The PDK used here is IHP SG13G2 with a modified .lib file: the timing, capacitance and power values were changed, while the .lef, .gds and wire RC files are unchanged. All results below are for the modified .lib, and differ from what the original PDK gives.

$ cat config.mk
export PLATFORM = ihp-sg13g2
export DESIGN_NAME = vga_scanout
export DESIGN_NICKNAME = d
export VERILOG_FILES = /design/src/rtl/vga_pkg.sv /design/src/rtl/vga_timing.sv /design/src/rtl/vga_scanout.sv
export SDC_FILE = /design/constraint.sdc
export NUM_CORES = 1
export LEC_CHECK = 0
export BUFFER_PORTS_ARGS = -buffer_cell sg13g2_buf_2
export CAP_MARGIN = 20
export CORE_MARGIN = 20
export CORE_UTILIZATION = 58
export CTS_CLUSTER_DIAMETER = 120
export DETAILED_ROUTE_END_ITERATION = 7
export LIB_FILES = /design/modified/sg13g2_stdcell_typ_1p20V_25C.lib
export PLACE_DENSITY = 0.86
export SYNTH_ARGS = -nofsm -noshare
export SYNTH_HDL_FRONTEND = slang
export SYNTH_HIERARCHICAL = 1
export SYNTH_SLANG_ARGS = --single-unit
$ cat constraint.sdc
create_clock -name i_clk -period 1.92 [get_ports i_clk]
set_clock_uncertainty 0.15 [all_clocks]
set_input_delay 0.288 -clock i_clk [delete_from_list [all_inputs] [get_ports i_clk]]
set_output_delay 0.288 -clock i_clk [all_outputs]
set_load 0.005 [all_outputs]
$ cat src/rtl/vga_pkg.sv
// Shared types and default 640x480@60 timing for the framebuffer scanout path.
// The colour-bar helper is used only when VGA_TEST_PATTERN_EN is defined.
package vga_pkg;

  localparam int DEF_H_ACTIVE = 640;
  localparam int DEF_H_FP     = 16;
  localparam int DEF_H_SYNC   = 96;
  localparam int DEF_H_BP     = 48;
  localparam int DEF_V_ACTIVE = 480;
  localparam int DEF_V_FP     = 10;
  localparam int DEF_V_SYNC   = 2;
  localparam int DEF_V_BP     = 33;

  localparam int FB_W  = 80;
  localparam int FB_H  = 60;
  localparam int FB_AW = 13;

  typedef struct packed {
    logic [3:0] red;
    logic [3:0] green;
    logic [3:0] blue;
  } rgb_t;

  typedef struct packed {
    logic hsync;
    logic vsync;
    rgb_t rgb;
  } vga_out_t;

  // Bars run white, yellow, cyan, green, magenta, red, blue, black.
  function automatic rgb_t bar_colour(input logic [2:0] idx);
    rgb_t c;
    c.red   = {4{~idx[1]}};
    c.green = {4{~idx[2]}};
    c.blue  = {4{~idx[0]}};
    return c;
  endfunction

endpackage

$ cat src/rtl/vga_timing.sv
// Raster counters and stage-S0 sync/visible/frame-start decode.
module vga_timing
  import vga_pkg::*;
#(
  parameter int H_ACTIVE = DEF_H_ACTIVE,
  parameter int H_FP     = DEF_H_FP,
  parameter int H_SYNC   = DEF_H_SYNC,
  parameter int H_BP     = DEF_H_BP,
  parameter int V_ACTIVE = DEF_V_ACTIVE,
  parameter int V_FP     = DEF_V_FP,
  parameter int V_SYNC   = DEF_V_SYNC,
  parameter int V_BP     = DEF_V_BP,
  parameter int HW       = $clog2(H_ACTIVE + H_FP + H_SYNC + H_BP),
  parameter int VW       = $clog2(V_ACTIVE + V_FP + V_SYNC + V_BP)
) (
  input  logic          clk,
  input  logic          rst_n,
  output logic [HW-1:0] hcnt,
  output logic [VW-1:0] vcnt,
  output logic          vis,
  output logic          hs,
  output logic          vs,
  output logic          fs
);

  localparam logic [HW-1:0] H_LAST = HW'(H_ACTIVE + H_FP + H_SYNC + H_BP - 1);
  localparam logic [HW-1:0] H_VIS  = HW'(H_ACTIVE);
  localparam logic [HW-1:0] HS_BEG = HW'(H_ACTIVE + H_FP);
  localparam logic [HW-1:0] HS_END = HW'(H_ACTIVE + H_FP + H_SYNC);
  localparam logic [VW-1:0] V_LAST = VW'(V_ACTIVE + V_FP + V_SYNC + V_BP - 1);
  localparam logic [VW-1:0] V_VIS  = VW'(V_ACTIVE);
  localparam logic [VW-1:0] VS_BEG = VW'(V_ACTIVE + V_FP);
  localparam logic [VW-1:0] VS_END = VW'(V_ACTIVE + V_FP + V_SYNC);

  always_ff @(posedge clk or negedge rst_n) begin
    if (!rst_n) begin
      hcnt <= '0;
      vcnt <= '0;
    end else if (hcnt == H_LAST) begin
      hcnt <= '0;
      vcnt <= (vcnt == V_LAST) ? '0 : vcnt + VW'(1);
    end else begin
      hcnt <= hcnt + HW'(1);
    end
  end

  assign vis = (hcnt < H_VIS) && (vcnt < V_VIS);
  assign hs  = (hcnt >= HS_BEG) && (hcnt < HS_END);
  assign vs  = (vcnt >= VS_BEG) && (vcnt < VS_END);
  assign fs  = (hcnt == '0) && (vcnt == '0);

endmodule

$ cat src/rtl/vga_scanout.sv
// Framebuffer reader and VGA raster generator with a fixed two-clock pipeline.
// Define VGA_TEST_PATTERN_EN to add the i_testPat colour-bar override.
module vga_scanout #(
  parameter int   H_ACTIVE  = vga_pkg::DEF_H_ACTIVE,
  parameter int   H_FP      = vga_pkg::DEF_H_FP,
  parameter int   H_SYNC    = vga_pkg::DEF_H_SYNC,
  parameter int   H_BP      = vga_pkg::DEF_H_BP,
  parameter int   V_ACTIVE  = vga_pkg::DEF_V_ACTIVE,
  parameter int   V_FP      = vga_pkg::DEF_V_FP,
  parameter int   V_SYNC    = vga_pkg::DEF_V_SYNC,
  parameter int   V_BP      = vga_pkg::DEF_V_BP,
  parameter logic SYNC_POL  = 1'b0,
  parameter int   PXL_SCALE = 8,
  parameter int   FB_AW     = vga_pkg::FB_AW
) (
  input  logic              i_clk,
  input  logic              i_reset_n,
  output logic [FB_AW-1:0]  o_fbAddr,
  input  logic [11:0]       i_fbData,
`ifdef VGA_TEST_PATTERN_EN
  input  logic              i_testPat,
`endif
  output vga_pkg::vga_out_t o_vgaData,
  output logic              o_active,
  output logic              o_frameStart
);
  import vga_pkg::*;

  localparam int SCALE_SH = $clog2(PXL_SCALE);
  localparam int HW       = $clog2(H_ACTIVE + H_FP + H_SYNC + H_BP);
  localparam int VW       = $clog2(V_ACTIVE + V_FP + V_SYNC + V_BP);

  logic [HW-1:0] hcnt;
  logic [VW-1:0] vcnt;
  logic          vis;
  logic          hs;
  logic          vs;
  logic          fs;
  logic          vis_d1;
  logic          hs_d1;
  logic          vs_d1;
  logic          fs_d1;
  rgb_t          pix;

  vga_timing #(
    .H_ACTIVE (H_ACTIVE),
    .H_FP     (H_FP),
    .H_SYNC   (H_SYNC),
    .H_BP     (H_BP),
    .V_ACTIVE (V_ACTIVE),
    .V_FP     (V_FP),
    .V_SYNC   (V_SYNC),
    .V_BP     (V_BP),
    .HW       (HW),
    .VW       (VW)
  ) u_timing (
    .clk   (i_clk),
    .rst_n (i_reset_n),
    .hcnt  (hcnt),
    .vcnt  (vcnt),
    .vis   (vis),
    .hs    (hs),
    .vs    (vs),
    .fs    (fs)
  );

  // Row-major framebuffer, one word per PXL_SCALE x PXL_SCALE block; blanking parks on 0.
  assign o_fbAddr = vis
    ? FB_AW'((int'(vcnt) >> SCALE_SH) * (H_ACTIVE / PXL_SCALE) + (int'(hcnt) >> SCALE_SH))
    : '0;

  always_ff @(posedge i_clk or negedge i_reset_n) begin
    if (!i_reset_n) begin
      vis_d1 <= 1'b0;
      hs_d1  <= 1'b0;
      vs_d1  <= 1'b0;
      fs_d1  <= 1'b0;
    end else begin
      vis_d1 <= vis;
      hs_d1  <= hs;
      vs_d1  <= vs;
      fs_d1  <= fs;
    end
  end

`ifdef VGA_TEST_PATTERN_EN
  localparam int BAR_W = H_ACTIVE / 8;
  logic [2:0] bar_d1;

  // Bar index travels with the S1 flags so it lines up with the output pixel.
  always_ff @(posedge i_clk or negedge i_reset_n) begin
    if (!i_reset_n) begin
      bar_d1 <= 3'd0;
    end else begin
      bar_d1 <= 3'(int'(hcnt) / BAR_W);
    end
  end

  always_comb begin
    pix = rgb_t'(i_fbData);
    if (i_testPat) begin
      pix = bar_colour(bar_d1);
    end
  end
`else
  assign pix = rgb_t'(i_fbData);
`endif

  always_ff @(posedge i_clk or negedge i_reset_n) begin
    if (!i_reset_n) begin
      o_vgaData.hsync <= ~SYNC_POL;
      o_vgaData.vsync <= ~SYNC_POL;
      o_vgaData.rgb   <= '0;
      o_active        <= 1'b0;
      o_frameStart    <= 1'b0;
    end else begin
      o_vgaData.hsync <= hs_d1 ? SYNC_POL : ~SYNC_POL;
      o_vgaData.vsync <= vs_d1 ? SYNC_POL : ~SYNC_POL;
      o_vgaData.rgb   <= vis_d1 ? pix : '0;
      o_active        <= vis_d1;
      o_frameStart    <= fs_d1;
    end
  end

endmodule

$ cat ihp-sg13g2_excerpts/config.mk
# Excerpt of ihp-sg13g2/config.mk
# The design's config.mk overrides what is set with ?=.
export DONT_USE_CELLS += \
sg13g2_lgcp_1 \
sg13g2_sighold \
sg13g2_slgcp_1 \
sg13g2_dfrbp_2
export IO_PLACER_V ?= Metal2
export IO_PLACER_H ?= Metal3
export MIN_ROUTING_LAYER    ?= Metal2
export MAX_ROUTING_LAYER    ?= Metal5
$ cat ihp-sg13g2_excerpts/tech.lef
# Excerpt of ihp-sg13g2/lef/sg13g2_tech.lef
LAYER Metal2
  TYPE ROUTING ;
  DIRECTION VERTICAL ;
  PITCH 0.48 ;
  WIDTH 0.20 ;
END Metal2
LAYER Metal3
  TYPE ROUTING ;
  DIRECTION HORIZONTAL ;
  PITCH 0.42 ;
  WIDTH 0.20 ;
END Metal3
LAYER Metal4
  TYPE ROUTING ;
  DIRECTION VERTICAL ;
  PITCH 0.48 ;
  WIDTH 0.20 ;
END Metal4
LAYER Metal5
  TYPE ROUTING ;
  DIRECTION HORIZONTAL ;
  PITCH 0.42 ;
  WIDTH 0.20 ;
END Metal5
# Excerpt of ihp-sg13g2/lef/sg13g2_stdcell.lef
SITE CoreSite
  CLASS CORE ;
  SIZE 0.48 BY 3.78 ;
END CoreSite
$ cat ihp-sg13g2_excerpts/setRC.tcl
# Excerpt of ihp-sg13g2/setRC.tcl
# Resistance in kohm and capacitance in pF, per um of wire. Final timing uses extracted values instead.
set_layer_rc -layer Metal2 -resistance 2.53519E-03 -capacitance 1.69121E-04
set_layer_rc -layer Metal3 -resistance 1.54329E-03 -capacitance 1.82832E-04
set_layer_rc -layer Metal4 -resistance 6.31424E-04 -capacitance 1.66454E-04
set_layer_rc -layer Metal5 -resistance 6.84051E-04 -capacitance 8.57431E-05
set_wire_rc -signal -resistance 2.07259E-03 -capacitance 1.73072E-04
set_wire_rc -clock -resistance 2.48603E-03 -capacitance 1.44812E-04
$ cat ihp-sg13g2_excerpts/modified/cells.lib
/* Modified .lib (not the original IHP SG13G2 values) */
/* An excerpt, not the whole library; the values are the modified ones that the flow read. It holds,
   for a selection of cell families, the type with the most instances after synthesis of the first
   run. It also covers part of the worst setup path after synthesis of the first run. Delay tables
   are given for some arcs of that path, cut to the rows and columns near its slews and loads.
   Further tables are examples, with their first few index points only. Everything else is left out.
   */
/* /design/modified/sg13g2_stdcell_typ_1p20V_25C.lib (modified) */
library (sg13g2_stdcell_typ_1p20V_25C) {
  delay_model : table_lookup;
  capacitive_load_unit (1,pf);
  leakage_power_unit : "1pW";
  time_unit : "1ns";
  voltage_unit : "1V";
  nom_voltage : 1.2;
  power_lut_template (POWER_7x7ds1) {
    variable_1 : input_transition_time;
    variable_2 : total_output_net_capacitance;
  }
  lu_table_template (TIMING_DELAY_7x7ds1) {
    variable_1 : input_net_transition;
    variable_2 : total_output_net_capacitance;
  }
  power_lut_template (passive_POWER_7x1ds1) {
    variable_1 : input_transition_time;
  }
  cell (sg13g2_a21oi_1) {
    area : 9.072;
    cell_leakage_power : 162.557;
    pin (Y) {
      direction : "output";
      function : "!((A1*A2)+B1)";
      max_capacitance : 0.3;
      timing () {
        related_pin : "A1";
        timing_sense : negative_unate;
        timing_type : combinational;
        cell_rise (TIMING_DELAY_7x7ds1) {
          index_1 ("0.0186, 0.0966, 0.174");
          index_2 ("0.001, 0.0234");
          values ( \
            "0.064267, 0.244823", \
            "0.0995275, 0.289292", \
            "0.118829, 0.326679" \
          );
        }
      }
    }
    pin (A1) {
      direction : "input";
      capacitance : 0.00271253;
    }
    pin (A2) {
      direction : "input";
      capacitance : 0.00274454;
    }
    pin (B1) {
      direction : "input";
      capacitance : 0.00259046;
    }
  }
  cell (sg13g2_and2_1) {
    area : 9.072;
    cell_leakage_power : 151.371;
    pin (X) {
      direction : "output";
      function : "(A*B)";
      max_capacitance : 0.3;
      timing () {
        related_pin : "A";
        timing_sense : positive_unate;
        timing_type : combinational;
        cell_rise (TIMING_DELAY_7x7ds1) {
          index_1 ("0.0186, 0.0966");
          index_2 ("0.001, 0.0234, 0.039");
          values ( \
            "0.0603307, 0.122925, 0.162694", \
            "0.0896234, 0.153103, 0.192804" \
          );
        }
      }
      internal_power () {
        related_pin : "B";
        rise_power (POWER_7x7ds1) {
          index_1 ("0.0186, 0.0966");
          index_2 ("0.001, 0.0234");
          values ( \
            "0.00715165, 0.00751999", \
            "0.00692602, 0.00725576" \
          );
        }
      }
    }
    pin (A) {
      direction : "input";
      capacitance : 0.00223745;
    }
    pin (B) {
      direction : "input";
      capacitance : 0.00223179;
    }
  }
  cell (sg13g2_buf_8) {
    area : 23.5872;
    cell_leakage_power : 845.082;
    pin (X) {
      direction : "output";
      function : "A";
      max_capacitance : 2.4;
      timing () {
        related_pin : "A";
        timing_sense : positive_unate;
        timing_type : combinational;
        cell_rise (TIMING_DELAY_7x7ds1) {
          index_1 ("0.0186, 0.0966, 0.174, 0.3294");
          index_2 ("0.001, 0.1872");
          values ( \
            "0.06034, 0.139008", \
            "0.101173, 0.181111", \
            "0.127738, 0.209796", \
            "0.166152, 0.25303" \
          );
        }
      }
    }
    pin (A) {
      direction : "input";
      capacitance : 0.00573907;
    }
  }
  cell (sg13g2_dfrbpq_1) {
    area : 48.9888;
    cell_leakage_power : 546.252;
    pin (Q) {
      direction : "output";
      function : "IQ";
      max_capacitance : 0.3;
      timing () {
        related_pin : "CLK";
        timing_sense : non_unate;
        timing_type : rising_edge;
        cell_rise (TIMING_DELAY_7x7ds1) {
          index_1 ("0.0186, 0.0966, 0.174");
          index_2 ("0.001, 0.0234");
          values ( \
            "0.176633, 0.250358", \
            "0.219088, 0.293463", \
            "0.248094, 0.322332" \
          );
        }
      }
    }
    pin (CLK) {
      direction : "input";
      capacitance : 0.00216035;
      internal_power () {
        rise_power (passive_POWER_7x1ds1) {
          index_1 ("0.0186, 0.0966, 0.174");
          values ( \
            "0.0122619, 0.0118332, 0.0118625" \
          );
        }
      }
    }
    pin (D) {
      direction : "input";
      capacitance : 0.0011073;
    }
    pin (RESET_B) {
      direction : "input";
      capacitance : 0.00396759;
    }
    ff (IQ,IQN) {
      clear : "RESET_B'";
      clocked_on : "CLK";
      next_state : "D";
    }
  }
  cell (sg13g2_inv_1) {
    area : 5.4432;
    cell_leakage_power : 73.0837;
    pin (Y) {
      direction : "output";
      function : "!(A)";
      max_capacitance : 0.3;
      timing () {
        related_pin : "A";
        timing_sense : negative_unate;
        timing_type : combinational;
        cell_rise (TIMING_DELAY_7x7ds1) {
          index_1 ("0.0186, 0.0966, 0.174");
          index_2 ("0.001, 0.0234, 0.039");
          values ( \
            "0.0304358, 0.125647, 0.189643", \
            "0.0589534, 0.188521, 0.255066", \
            "0.0731998, 0.238324, 0.312631" \
          );
        }
      }
    }
    pin (A) {
      direction : "input";
      capacitance : 0.00246601;
    }
  }
  cell (sg13g2_mux2_1) {
    area : 18.144;
    cell_leakage_power : 234.022;
    pin (X) {
      direction : "output";
      function : "(!S*A0)+(S*A1)";
      max_capacitance : 0.3;
      timing () {
        related_pin : "A0";
        timing_sense : positive_unate;
        timing_type : combinational;
        cell_rise (TIMING_DELAY_7x7ds1) {
          index_1 ("0.0186, 0.0966");
          index_2 ("0.001, 0.0234, 0.039");
          values ( \
            "0.0676534, 0.128128, 0.16614", \
            "0.0980647, 0.158824, 0.196918" \
          );
        }
      }
    }
    pin (A0) {
      direction : "input";
      capacitance : 0.00255811;
    }
    pin (A1) {
      direction : "input";
      capacitance : 0.00265384;
    }
    pin (S) {
      direction : "input";
      capacitance : 0.00464629;
    }
  }
  cell (sg13g2_nand2_2) {
    area : 10.8864;
    pin (Y) {
      direction : "output";
      function : "!(A*B)";
      max_capacitance : 0.6;
      timing () {
        related_pin : "B";
        timing_sense : negative_unate;
        timing_type : combinational;
        cell_fall (TIMING_DELAY_7x7ds1) {
          index_1 ("0.0186, 0.0966");
          index_2 ("0.001, 0.0468, 0.078");
          values ( \
            "0.0506451, 0.201109, 0.301512", \
            "0.0866068, 0.256931, 0.358415" \
          );
        }
      }
    }
    pin (A) {
      direction : "input";
      capacitance : 0.00564754;
    }
    pin (B) {
      direction : "input";
      capacitance : 0.00577026;
    }
  }
  cell (sg13g2_nand3_1) {
    area : 9.072;
    cell_leakage_power : 80.21;
    pin (Y) {
      direction : "output";
      function : "!(A*B*C)";
      max_capacitance : 0.3;
    }
    pin (A) {
      direction : "input";
      capacitance : 0.00290857;
    }
    pin (B) {
      direction : "input";
      capacitance : 0.00303958;
    }
    pin (C) {
      direction : "input";
      capacitance : 0.00300896;
    }
  }
  cell (sg13g2_nor3_1) {
    area : 9.072;
    cell_leakage_power : 178.758;
    pin (Y) {
      direction : "output";
      function : "!(A+B+C)";
      max_capacitance : 0.3;
    }
    pin (A) {
      direction : "input";
      capacitance : 0.00283032;
    }
    pin (B) {
      direction : "input";
      capacitance : 0.00284092;
    }
    pin (C) {
      direction : "input";
      capacitance : 0.00272483;
    }
  }
  cell (sg13g2_nor4_1) {
    area : 10.8864;
    pin (Y) {
      direction : "output";
      function : "!(A+B+C+D)";
      max_capacitance : 0.3;
      timing () {
        related_pin : "A";
        timing_sense : negative_unate;
        timing_type : combinational;
        cell_fall (TIMING_DELAY_7x7ds1) {
          index_1 ("0.0966, 0.174");
          index_2 ("0.001, 0.0234");
          values ( \
            "0.0818789, 0.169038", \
            "0.109234, 0.217192" \
          );
        }
      }
    }
    pin (A) {
      direction : "input";
      capacitance : 0.00280754;
    }
    pin (B) {
      direction : "input";
      capacitance : 0.00282282;
    }
    pin (C) {
      direction : "input";
      capacitance : 0.00279399;
    }
    pin (D) {
      direction : "input";
      capacitance : 0.00266263;
    }
  }
  cell (sg13g2_nor4_2) {
    area : 21.7728;
    pin (Y) {
      direction : "output";
      function : "!(A+B+C+D)";
      max_capacitance : 0.6;
      timing () {
        related_pin : "C";
        timing_sense : negative_unate;
        timing_type : combinational;
        cell_rise (TIMING_DELAY_7x7ds1) {
          index_1 ("0.0186, 0.0966");
          index_2 ("0.001, 0.0468, 0.078");
          values ( \
            "0.117107, 0.469128, 0.705213", \
            "0.147411, 0.502565, 0.739365" \
          );
        }
      }
    }
    pin (A) {
      direction : "input";
      capacitance : 0.00541335;
    }
    pin (B) {
      direction : "input";
      capacitance : 0.00537413;
    }
    pin (C) {
      direction : "input";
      capacitance : 0.00533174;
    }
    pin (D) {
      direction : "input";
      capacitance : 0.00520193;
    }
  }
  cell (sg13g2_o21ai_1) {
    area : 9.072;
    cell_leakage_power : 182.362;
    pin (Y) {
      direction : "output";
      function : "!((A1+A2)*B1)";
      max_capacitance : 0.3;
      timing () {
        related_pin : "A1";
        timing_sense : negative_unate;
        timing_type : combinational;
        cell_rise (TIMING_DELAY_7x7ds1) {
          index_1 ("0.0186, 0.0966, 0.174");
          index_2 ("0.001, 0.0234");
          values ( \
            "0.0695152, 0.232572", \
            "0.0991622, 0.266273", \
            "0.118439, 0.295116" \
          );
        }
      }
    }
    pin (A1) {
      direction : "input";
      capacitance : 0.00225894;
    }
    pin (A2) {
      direction : "input";
      capacitance : 0.0022382;
    }
    pin (B1) {
      direction : "input";
      capacitance : 0.00215045;
    }
  }
  cell (sg13g2_or2_1) {
    area : 9.072;
    cell_leakage_power : 163.151;
    pin (X) {
      direction : "output";
      function : "(A+B)";
      max_capacitance : 0.3;
    }
    pin (A) {
      direction : "input";
      capacitance : 0.00185156;
    }
    pin (B) {
      direction : "input";
      capacitance : 0.00172284;
    }
  }
  cell (sg13g2_or3_1) {
    area : 12.7008;
    pin (X) {
      direction : "output";
      function : "(A+B+C)";
      max_capacitance : 0.3;
      timing () {
        related_pin : "A";
        timing_sense : positive_unate;
        timing_type : combinational;
        cell_fall (TIMING_DELAY_7x7ds1) {
          index_1 ("0.0186, 0.0966");
          index_2 ("0.001, 0.0234");
          values ( \
            "0.212744, 0.332654", \
            "0.255957, 0.376115" \
          );
        }
      }
    }
    pin (A) {
      direction : "input";
      capacitance : 0.00194567;
    }
    pin (B) {
      direction : "input";
      capacitance : 0.00189572;
    }
    pin (C) {
      direction : "input";
      capacitance : 0.00180231;
    }
  }
  cell (sg13g2_xnor2_1) {
    area : 14.5152;
    cell_leakage_power : 323.313;
    pin (Y) {
      direction : "output";
      function : "!(A^B)";
      max_capacitance : 0.3;
      timing () {
        related_pin : "A";
        timing_sense : non_unate;
        timing_type : combinational;
        cell_rise (TIMING_DELAY_7x7ds1) {
          index_1 ("0.0186, 0.0966, 0.174");
          index_2 ("0.001, 0.0234, 0.039");
          values ( \
            "0.0674512, 0.231155, 0.34267", \
            "0.101603, 0.271043, 0.38301", \
            "0.122819, 0.305495, 0.418429" \
          );
        }
      }
      internal_power () {
        related_pin : "B";
        rise_power (POWER_7x7ds1) {
          index_1 ("0.0186, 0.0966");
          index_2 ("0.001, 0.0234, 0.039");
          values ( \
            "0.00564781, 0.00562434, 0.0054962", \
            "0.0054084, 0.00552034, 0.00549314" \
          );
        }
      }
    }
    pin (A) {
      direction : "input";
      capacitance : 0.00399147;
    }
    pin (B) {
      direction : "input";
      capacitance : 0.0036127;
    }
  }
}
# results with the modified .lib
### Use of the excerpt's cells after synthesis of the first run

Instances and area:

| cell | count | area of all instances (sq um) |
|---|---|---|
| dfrbpq_1 | 40 | 1959.6 |
| and2_1 | 37 | 335.7 |
| o21ai_1 | 20 | 181.4 |
| xnor2_1 | 18 | 261.3 |
| inv_1 | 16 | 87.1 |
| a21oi_1 | 13 | 117.9 |
| nand3_1 | 12 | 108.9 |
| or2_1 | 12 | 108.9 |
| nor3_1 | 10 | 90.7 |
| buf_8 | 9 | 212.3 |
| nor4_1 | 7 | 76.2 |
| mux2_1 | 3 | 54.4 |
| or3_1 | 3 | 38.1 |
| nand2_2 | 3 | 32.7 |
| nor4_2 | 2 | 43.5 |
| other types (20) | 94 | 1137.4 |
| total | 299 | 4846.0 |

### Worst setup path after synthesis of the first run, arc by arc

Ideal clock, no wire load.

| launch | value |
|---|---|
| path kind | register -> output |
| launch clock arrival | 0.0000 ns |

Arc by arc:

| cell | timing arc | transitions | input slew (ns) | load capacitance (pF) | cell delay (ns) | output arrival (ns) |
|---|---|---|---|---|---|---|
| dfrbpq_1 | CLK to Q | rise to rise | 0.0000 | 0.0218 | 0.2350 | 0.2350 |
| buf_8 | A to X | rise to rise | 0.1098 | 0.0376 | 0.1215 | 0.3564 |
| nand2_2 | B to Y | rise to fall | 0.0388 | 0.0053 | 0.0746 | 0.4310 |
| nor4_2 | C to Y | fall to rise | 0.0685 | 0.0028 | 0.1502 | 0.5812 |
| nor4_1 | A to Y | rise to fall | 0.1153 | 0.0040 | 0.1010 | 0.6822 |
| or3_1 | A to X | fall to fall | 0.0658 | 0.0061 | 0.2662 | 0.9484 |
| or3_1 | B to X | fall to fall | 0.0701 | 0.0056 | 0.2592 | 1.2076 |
| nand2_2 | A to Y | fall to rise | 0.0678 | 0.0050 | 0.0592 | 1.2668 |

| end of the path | value |
|---|---|
| data arrival time | 1.2668 ns |
| required time | 1.4820 ns |
| slack | 0.2152 ns |

# results with the modified .lib
==> summary.md, run 1 <==
| Metric | Value |
|---|---|
| Status | `complete, but fails checks` |
| Violated checks | `setup timing` |
| I/O pins | `43` |
| Pwr Density | `276 nW/um2` |
| Final WS setup | `-221 ps` |
| GP Congestion | `between 0.5 and 0.6` |
| Worst skew pair latency | `~230 ps` |
| CTS buffer count | `9` |
| Number of port buffers | `between 40 and 50` |
| #FFs+latches synth | `40` |
| Area post-placement | `roughly 5100 um2` |
| Cell accounting for the most synthesized area | `dfrbpq_1` |
| Core ar. | `around 7900 um2` |
| Max_cap viols | `0` |
| Vias in the first global route | `2337` |
| Initial drt markers | `267` |
| Vias per cell | `between 6 and 7` |
| Syn Inst Count | `between 200 and 300` |
| Tap cells | `0` |
| Worst-case reg-to-reg path depth | `7` |
| Syn Nets | `around 310` |
| Worst reg-to-reg setup slack | `between 150 and 200 ps` |
| H-tree depth | `3` |
| Grt total ovfl | `0` |
| CTS root buf | `buf_4` |
| Crit path max fanout | `8` |
| Tightest Pin Transition | `392 ps` |
| Wirelength per Cell | `around 26 um` |
| Min-Delay Path Depth | `2` |
| Clk pin slew, worst setup/hold paths | `approximately 50 ps` |
| WL Metal2 | `around 5500 um` |
| First-pass GRT wire length | `approximately 15000 um` |
| Hold slack | `between 60 and 70 ps` |
| Fillers | `between 300 and 400` |
| Post-Syn Area | `roughly 4800 um2` |
| DRT Wirelength | `10600 um` |
| Max transition margin | `a little over four fifths` |
| Min-delay worst type | `in2reg` |
| Synth-to-Final Area Change | `18.5%` |
| CTS sink count | `40` |
| DP HPWL | `between 6000 and 7000 um` |
| Hold endpoint | `o_vgaData[0]` |
| Worst path arrival time | `~1700 ps` |
| RSZ-0062 raised after global routing | `true` |
| Die ar. | `17300 um2` |
| WL Metal4 | `around 1100 um` |
| Top_reg_cell synth | `dfrbpq_1` |
| Die H | `between 100 and 150 um` |
| Tcrit/Tclk final | `112%` |
| Tmin final | `approximately 2100 ps` |
| DR vias | `roughly 2700` |
| Hold_sp | `i_fbData[0]` |
| Total Nets Final | `425` |
| R2r startpoint | `u_timing/hcnt[7]` |
| Row count | `23` |
| Critical path startpoint category | `flip-flop` |
| Drt drc | `0` |
| CTS tree | `done` |
| Largest net degree at the start of global routing | `9` |
| Metal3 Usage GRT | `around a tenth` |
| Final Cell Area | `between 5000 and 6000 um2` |
| Cts hold-fix bufs | `0` |
| Worst setup EP type | `output port` |
| Avg Inst Size Synth | `16.2 um2` |
| Total GRT Usage | `under 10%` |
| Netlist cell types | `35` |
| Most used routing layer | `Metal2` |
| GR Util Metal4 | `0.217%` |
| Final hold viol count | `0` |
| Ranking of synthesized cells by area | `dfrbpq_1 (40%), and2_1 (6.9%), xnor2_1 (5.4%), buf_8 (4.4%), o21ai_1 (3.7%)` |
| Leakage | `197 nW` |
| Post-synth top area share | `about two fifths` |
| Final ANT Viol Nets | `0` |
| First-pass iteration count of the detailed router | `5` |
| Pins Over Slew Limit | `0` |
| Post-synthesis sequential area ratio | `between 40% and 50%` |
| CP required | `1480 ps` |
| Metal2 Use GR | `between 20% and 30%` |
| Initial Utilization | `61.1%` |
| N_diodes | `0` |
| Fmax | `~470 MHz` |
| Yosys warnings | `4` |
| Metal3 routed WL | `between 3000 and 4000 um` |
| Setup TNS | `-821 ps` |
| Die W | `between 100 and 150 um` |
| Number of max-fanout violations in the final report | `0` |
| Share of cells above drive strength 1 | `roughly 28%` |
| Worst slack at placement | `approximately 0.019 ps` |
| Endpoints failing setup | `5` |
| CP Class | `reg2out` |
| CTS max path bufs | `2` |
| Initial antenna violation count | `0` |
| Maximum VDD drop | `about 2000 uV` |
| Crit Reg-Reg Endpoint | `u_timing/vcnt[9]` |
==> cell type report <==
class / count / area, um2 / area share, %
clock buffers: 9 / 131 / 2.27
inverters: 16 / 88.9 / 1.55
repair buffers: 127 / 1160 / 20.2
multi-input cells: 217 / 2390 / 41.6
flip-flops and latches: 40 / 1980 / 34.4
==> how the worst max path moves through the flow <==
stage / start / end / slack [ps] / cells past startpoint
2_1_floorplan: u_timing/vcnt[5] / o_fbAddr[12] / 220 / 7
3_3_place_gp: u_timing/vcnt[3] / o_fbAddr[12] / 60 / 8
3_5_place_dp: u_timing/vcnt[4] / o_fbAddr[12] / 0.02 / 8
4_1_cts: u_timing/vcnt[5] / o_fbAddr[12] / -120 / 8
5_1_grt: u_timing/vcnt[5] / o_fbAddr[12] / -330 / 8
6_report: u_timing/vcnt[3] / o_fbAddr[12] / -220 / 8
==> cell usage in the layout, fill, tap and decap left out, types with 2 or more instances in the layout <==
cell type and count:
or4_1 2, a21oi_1 7, nor2b_1 4, mux2_1 3, buf_1 61, inv_1 15
buf_8 7, a221oi_1 2, nand2b_2 2, nor2b_2 5, or3_1 3, nor2_1 8
nand2_1 10, nand3_1 12, nand2_2 3, dfrbpq_1 31, nor4_2 5, nor4_1 4
and3_1 4, nand4_1 9, xor2_1 7, a21oi_2 6, buf_2 56, and2_1 36
o21ai_1 20, dfrbpq_2 9, or2_1 12, nor3_2 4, xnor2_1 18, and4_1 3
nor3_1 9, buf_4 12, nand2b_1 3, a21o_1 6, a22oi_1 6
==> critical path, stage by stage, from the launching register on <==
cell and delay [ps]:
dfrbpq_2 230, buf_4 110, inv_1 100, a21o_1 190, a22oi_1 140, or3_1 300
or3_1 270, nand2_2 60, buf_2 80
==> stage by stage <==
stage                     power, mW  util, %  std cells
after global routing           1.62     72.4        409
after global placement         1.28     64.5        367
final                          1.59     72.4        409
after detailed placement       1.29     64.5        367
after floorplan                1.26        -        299
after CTS                      1.59     70.8        396
==> logic make-up (layout without fill, tap and decap cells) <==
family          count (synthesis)  in the layout  share of synthesized area, %
flops                          40             40                          40.4
buf+inv                        42            152                          12.3
mux                             3              3                          1.12
xor+xnor                       25             25                          7.49
simple gates                  142            142                          29.0
compound gates                 47             47                          9.69
==> sequential cells by signal, indices dropped and copies added, names as in the netlist <==
register       count
o_frameStart       1
u_timing/hcnt     10
vis_d1             1
fs_d1              1
vs_d1              1
o_active           1
o_vgaData         14
u_timing/vcnt     10
hs_d1              1
==> synth_stat cells (4+ instances only) <==
cell type and count:
a21o_1 6, a21oi_1 13, a22oi_1 6, and2_1 37, and3_1 4, buf_2 4
buf_4 7, buf_8 9, dfrbpq_1 40, inv_1 16, nand2_1 10, nand3_1 12
nand4_1 9, nor2_1 9, nor2b_1 9, nor3_1 10, nor4_1 7, o21ai_1 20
or2_1 12, xnor2_1 18, xor2_1 7
==> routing by layer <==
| layer | part of all wire, % | vias up |
|---|---|---|
| Metal5 | 0.22 | - |
| Metal4 | 11 | 5 |
| Metal3 | 37 | 196 |
| Metal2 | 52 | 1215 |
| Metal1 | - | 1265 |
==> timing repair <==
item,4_1_cts,5_1_grt
setup buffers,20,13
resized for setup,44,10
pin swaps,23,12
endpoints found under the setup margin,7,7
==> power by group <==
part / total, mW / internal (mW) / switching [mW]
Combinational: 0.0344 / 0.0175 / 0.0169
Clock: 0.313 / 0.161 / 0.152
Sequential: 1.24 / 1.24 / 0.00141
Total: 1.59 / 1.42 / 0.170
Note: power is estimated with default switching activity, not from simulation.
==> run 2, diff against run 1 <==
--- a/config.mk
+++ b/config.mk
@@ -5,6 +5,7 @@
 export SDC_FILE = /design/constraint.sdc
 export NUM_CORES = 1
 export LEC_CHECK = 0
+export ABC_CLOCK_PERIOD_IN_PS = 1920
 export BUFFER_PORTS_ARGS = -buffer_cell sg13g2_buf_2
 export CAP_MARGIN = 20
 export CORE_MARGIN = 20
@@ -13,6 +14,7 @@
 export DETAILED_ROUTE_END_ITERATION = 7
 export LIB_FILES = /design/modified/sg13g2_stdcell_typ_1p20V_25C.lib
 export PLACE_DENSITY = 0.86
+export RECOVER_POWER = 100
 export SYNTH_ARGS = -nofsm -noshare
 export SYNTH_HDL_FRONTEND = slang
 export SYNTH_HIERARCHICAL = 1
# results with the modified .lib
==> summary.md, run 2 (same netlist as run 1, synthesis figures left out) <==
| Metric | Value |
|---|---|
| Tightest Pin Transition | `395 ps (+3.21 ps)` |
| Share of cells above drive strength 1 | `23.0% (-4.6 points)` |
| CP peak stage delay | `300 ps (about the same)` |
| Area post-placement | `5110 um2 (unchanged)` |
| Wirelength per Cell | `25.7 um (-0.27%)` |
| CTS root buf | `buf_4` |
| Pins Over Slew Limit | `0 (unchanged)` |
| Most used routing layer | `Metal2` |
| Reg area | `1970 um2 (about the same)` |
| CTS sink count | `40 (unchanged)` |
| Vias per cell | `6.52 (-0.60%)` |
| CP Cell Sequence | `buf_4 -> inv_1 -> a21o_1 -> a22oi_1 -> or3_1 -> or3_1 -> nand2_2 -> buf_2` |
| Most common cell after layout, fill and taps aside | `buf_1` |
| GR Util Metal4 | `0.217% (unchanged)` |
| Total Nets Final | `425 (unchanged)` |
| Core ar. | `7930 um2 (unchanged)` |
| First-pass iteration count of the detailed router | `4 (-1)` |
| Tmin final | `2140 ps (-0.209 ps)` |
| Final WS setup | `-221 ps (+0.209 ps)` |
| Status | `complete, but fails checks` |
| Critical path startpoint category | `flip-flop` |
| Violated checks | `setup timing` |
| DRT Wirelength | `10500 um (-0.27%)` |
| Leakage | `195 nW (-0.80%)` |
| Row count | `23 (unchanged)` |
| Vias in the first global route | `2337 (unchanged)` |
| Metal2 Use GR | `21.3% (unchanged)` |
| CP dominant cell by count | `or3_1` |
| N_diodes | `0 (unchanged)` |
| Worst path arrival time | `1700 ps (about the same)` |
| Worst setup EP type | `output port` |
| Crit path max fanout | `8 (unchanged)` |
| Max FFs per register | `14 (unchanged)` |
| Min-Delay Path Depth | `2 (unchanged)` |
| Fmax | `467 MHz (about the same)` |
| Tcrit/Tclk final | `112% (about the same)` |
| I/O pins | `43 (unchanged)` |
| Most frequent cells in the layout | `buf_1 (78), buf_2 (39), and2_1 (37), dfrbpq_1 (32), o21ai_1 (20)` |
| Final ANT Viol Nets | `0 (unchanged)` |
| CTS max path bufs | `2 (unchanged)` |
| Number of max-fanout violations in the final report | `0 (unchanged)` |
| Die ar. | `17300 um2 (unchanged)` |
| DR vias | `2665 (-0.60%)` |
| Synth-to-Final Area Change | `17.8%` |
| Multi-input gate area | `2390 um2 (about the same)` |
| GP Congestion | `0.502 (unchanged)` |
| DP HPWL | `6890 um (unchanged)` |
| First-pass GRT wire length | `15000 um (unchanged)` |
| Fillers | `333 (+3.4%)` |
| Tap cells | `0 (unchanged)` |
| Largest net degree at the start of global routing | `9 (unchanged)` |
| Initial drt markers | `326 (+22%)` |
| Die W | `131 um (unchanged)` |
| Maximum VDD drop | `2240 uV (+11%)` |
| Grt total ovfl | `0 (unchanged)` |
| Worst path top cell family by delay | `simple AND/OR/NAND/NOR gates` |
| Drt drc | `0 (unchanged)` |
| RSZ-0062 raised after global routing | `true` |
| Initial antenna violation count | `0 (unchanged)` |
| Max_cap viols | `0 (unchanged)` |
| Number of port buffers | `42 (unchanged)` |
| Max transition margin | `84.2% (-0.13 points)` |
| CTS buffer count | `9 (unchanged)` |
| Top flop regs | `o_vgaData: 14 flops, u_timing/hcnt: 10 flops, u_timing/vcnt: 10 flops` |
| Metal3 Usage GRT | `10.3% (unchanged)` |
| Die H | `131 um (unchanged)` |
| Pwr Density | `277 nW/um2 (+0.33%)` |
| Final Cell Area | `5710 um2 (-0.60%)` |
| Min-delay worst type | `in2reg` |
| Stages on worst setup path | `8 (unchanged)` |
| PnR Total Power | `1.58 mW (-0.27%)` |
| Hold slack | `67.9 ps (+2.89 ps)` |
| H-tree depth | `3 (unchanged)` |
| CP required | `1480 ps (about the same)` |
| Final hold viol count | `0 (unchanged)` |
| CP Class | `reg2out` |
| CTS tree | `done` |
| Reg with most FFs | `o_vgaData` |
| Initial Utilization | `61.1% (unchanged)` |
| Total GRT Usage | `7.61% (unchanged)` |
| Endpoints failing setup | `5 (unchanged)` |
| Clk pin slew, worst setup/hold paths | `50 ps (about the same)` |
| Slowest CP cell | `or3_1` |
| Worst-case reg-to-reg path depth | `7 (unchanged)` |
| Buf/Inv on CP | `3 (unchanged)` |
| Worst skew pair latency | `230 ps (about the same)` |
run 2: cell count changes in the layout (fill, tap and decap cells not counted):
cell,previous run,this run
buf_2,56,39
and2_1,36,37
and2_2,1,0
buf_1,61,78
dfrbpq_2,9,8
dfrbpq_1,31,32
run 2: layout make-up:
| class | count | share of cell area [%] |
|---|---|---|
| inverter | 16 | 1.56 |
| sequential | 40 | 34.6 |
| multi-input combinational | 217 | 41.8 |
| timing repair buffer | 127 | 19.8 |
| clock buffer | 9 | 2.29 |
run 2: path summary, 6_finish.rpt:
check	end	slack, ps	start
max	o_fbAddr[12]	-220	u_timing/vcnt[3]
max in group asynchronous	u_timing/hcnt[7]	910	i_reset_n
min in group asynchronous	o_frameStart	230	i_reset_n
min	o_vgaData[8]	70	i_fbData[8]
max reg2reg	u_timing/vcnt[9]	170	u_timing/hcnt[7]
min reg2reg	o_vgaData[13]	80	hs_d1
run 2: power by group:
group          internal (mW)  switching, mW  total [mW]
Combinational         0.0149         0.0167      0.0317
Sequential              1.24        0.00128        1.24
Clock                  0.161          0.151       0.312
Total                   1.41          0.169        1.58
run 2: timing repair:
| action | in CTS | in global routing |
|---|---|---|
| pin swaps | 23 | 12 |
| gates cloned | 0 | 0 |
| setup endpoints to repair | 7 | 7 |
| gates resized for setup | 44 | 10 |
| setup buffers | 20 | 13 |
| hold endpoints to repair | 0 | 0 |
| hold buffers | 0 | 0 |
run 2: per-stage QoR:
stage | util (%) | setup slack [ps] | std cells | setup TNS, ps
final | 72.0 | -221 | 409 | -833
after global routing | 72.0 | -334 | 409 | -1510
after CTS | 70.8 | -117 | 396 | -431
after floorplan | - | 215 | 299 | 0
after global placement | 64.5 | 56.8 | 367 | 0
after detailed placement | 64.5 | 0.0193 | 367 | 0
run 2: metal layers:
| layer | part of all wire [%] | wire length [um] | up-vias |
|---|---|---|---|
| Metal5 | 0.23 | 24 | - |
| Metal4 | 11 | 1140 | 5 |
| Metal3 | 37 | 3910 | 189 |
| Metal2 | 52 | 5450 | 1211 |
| Metal1 | - | - | 1260 |
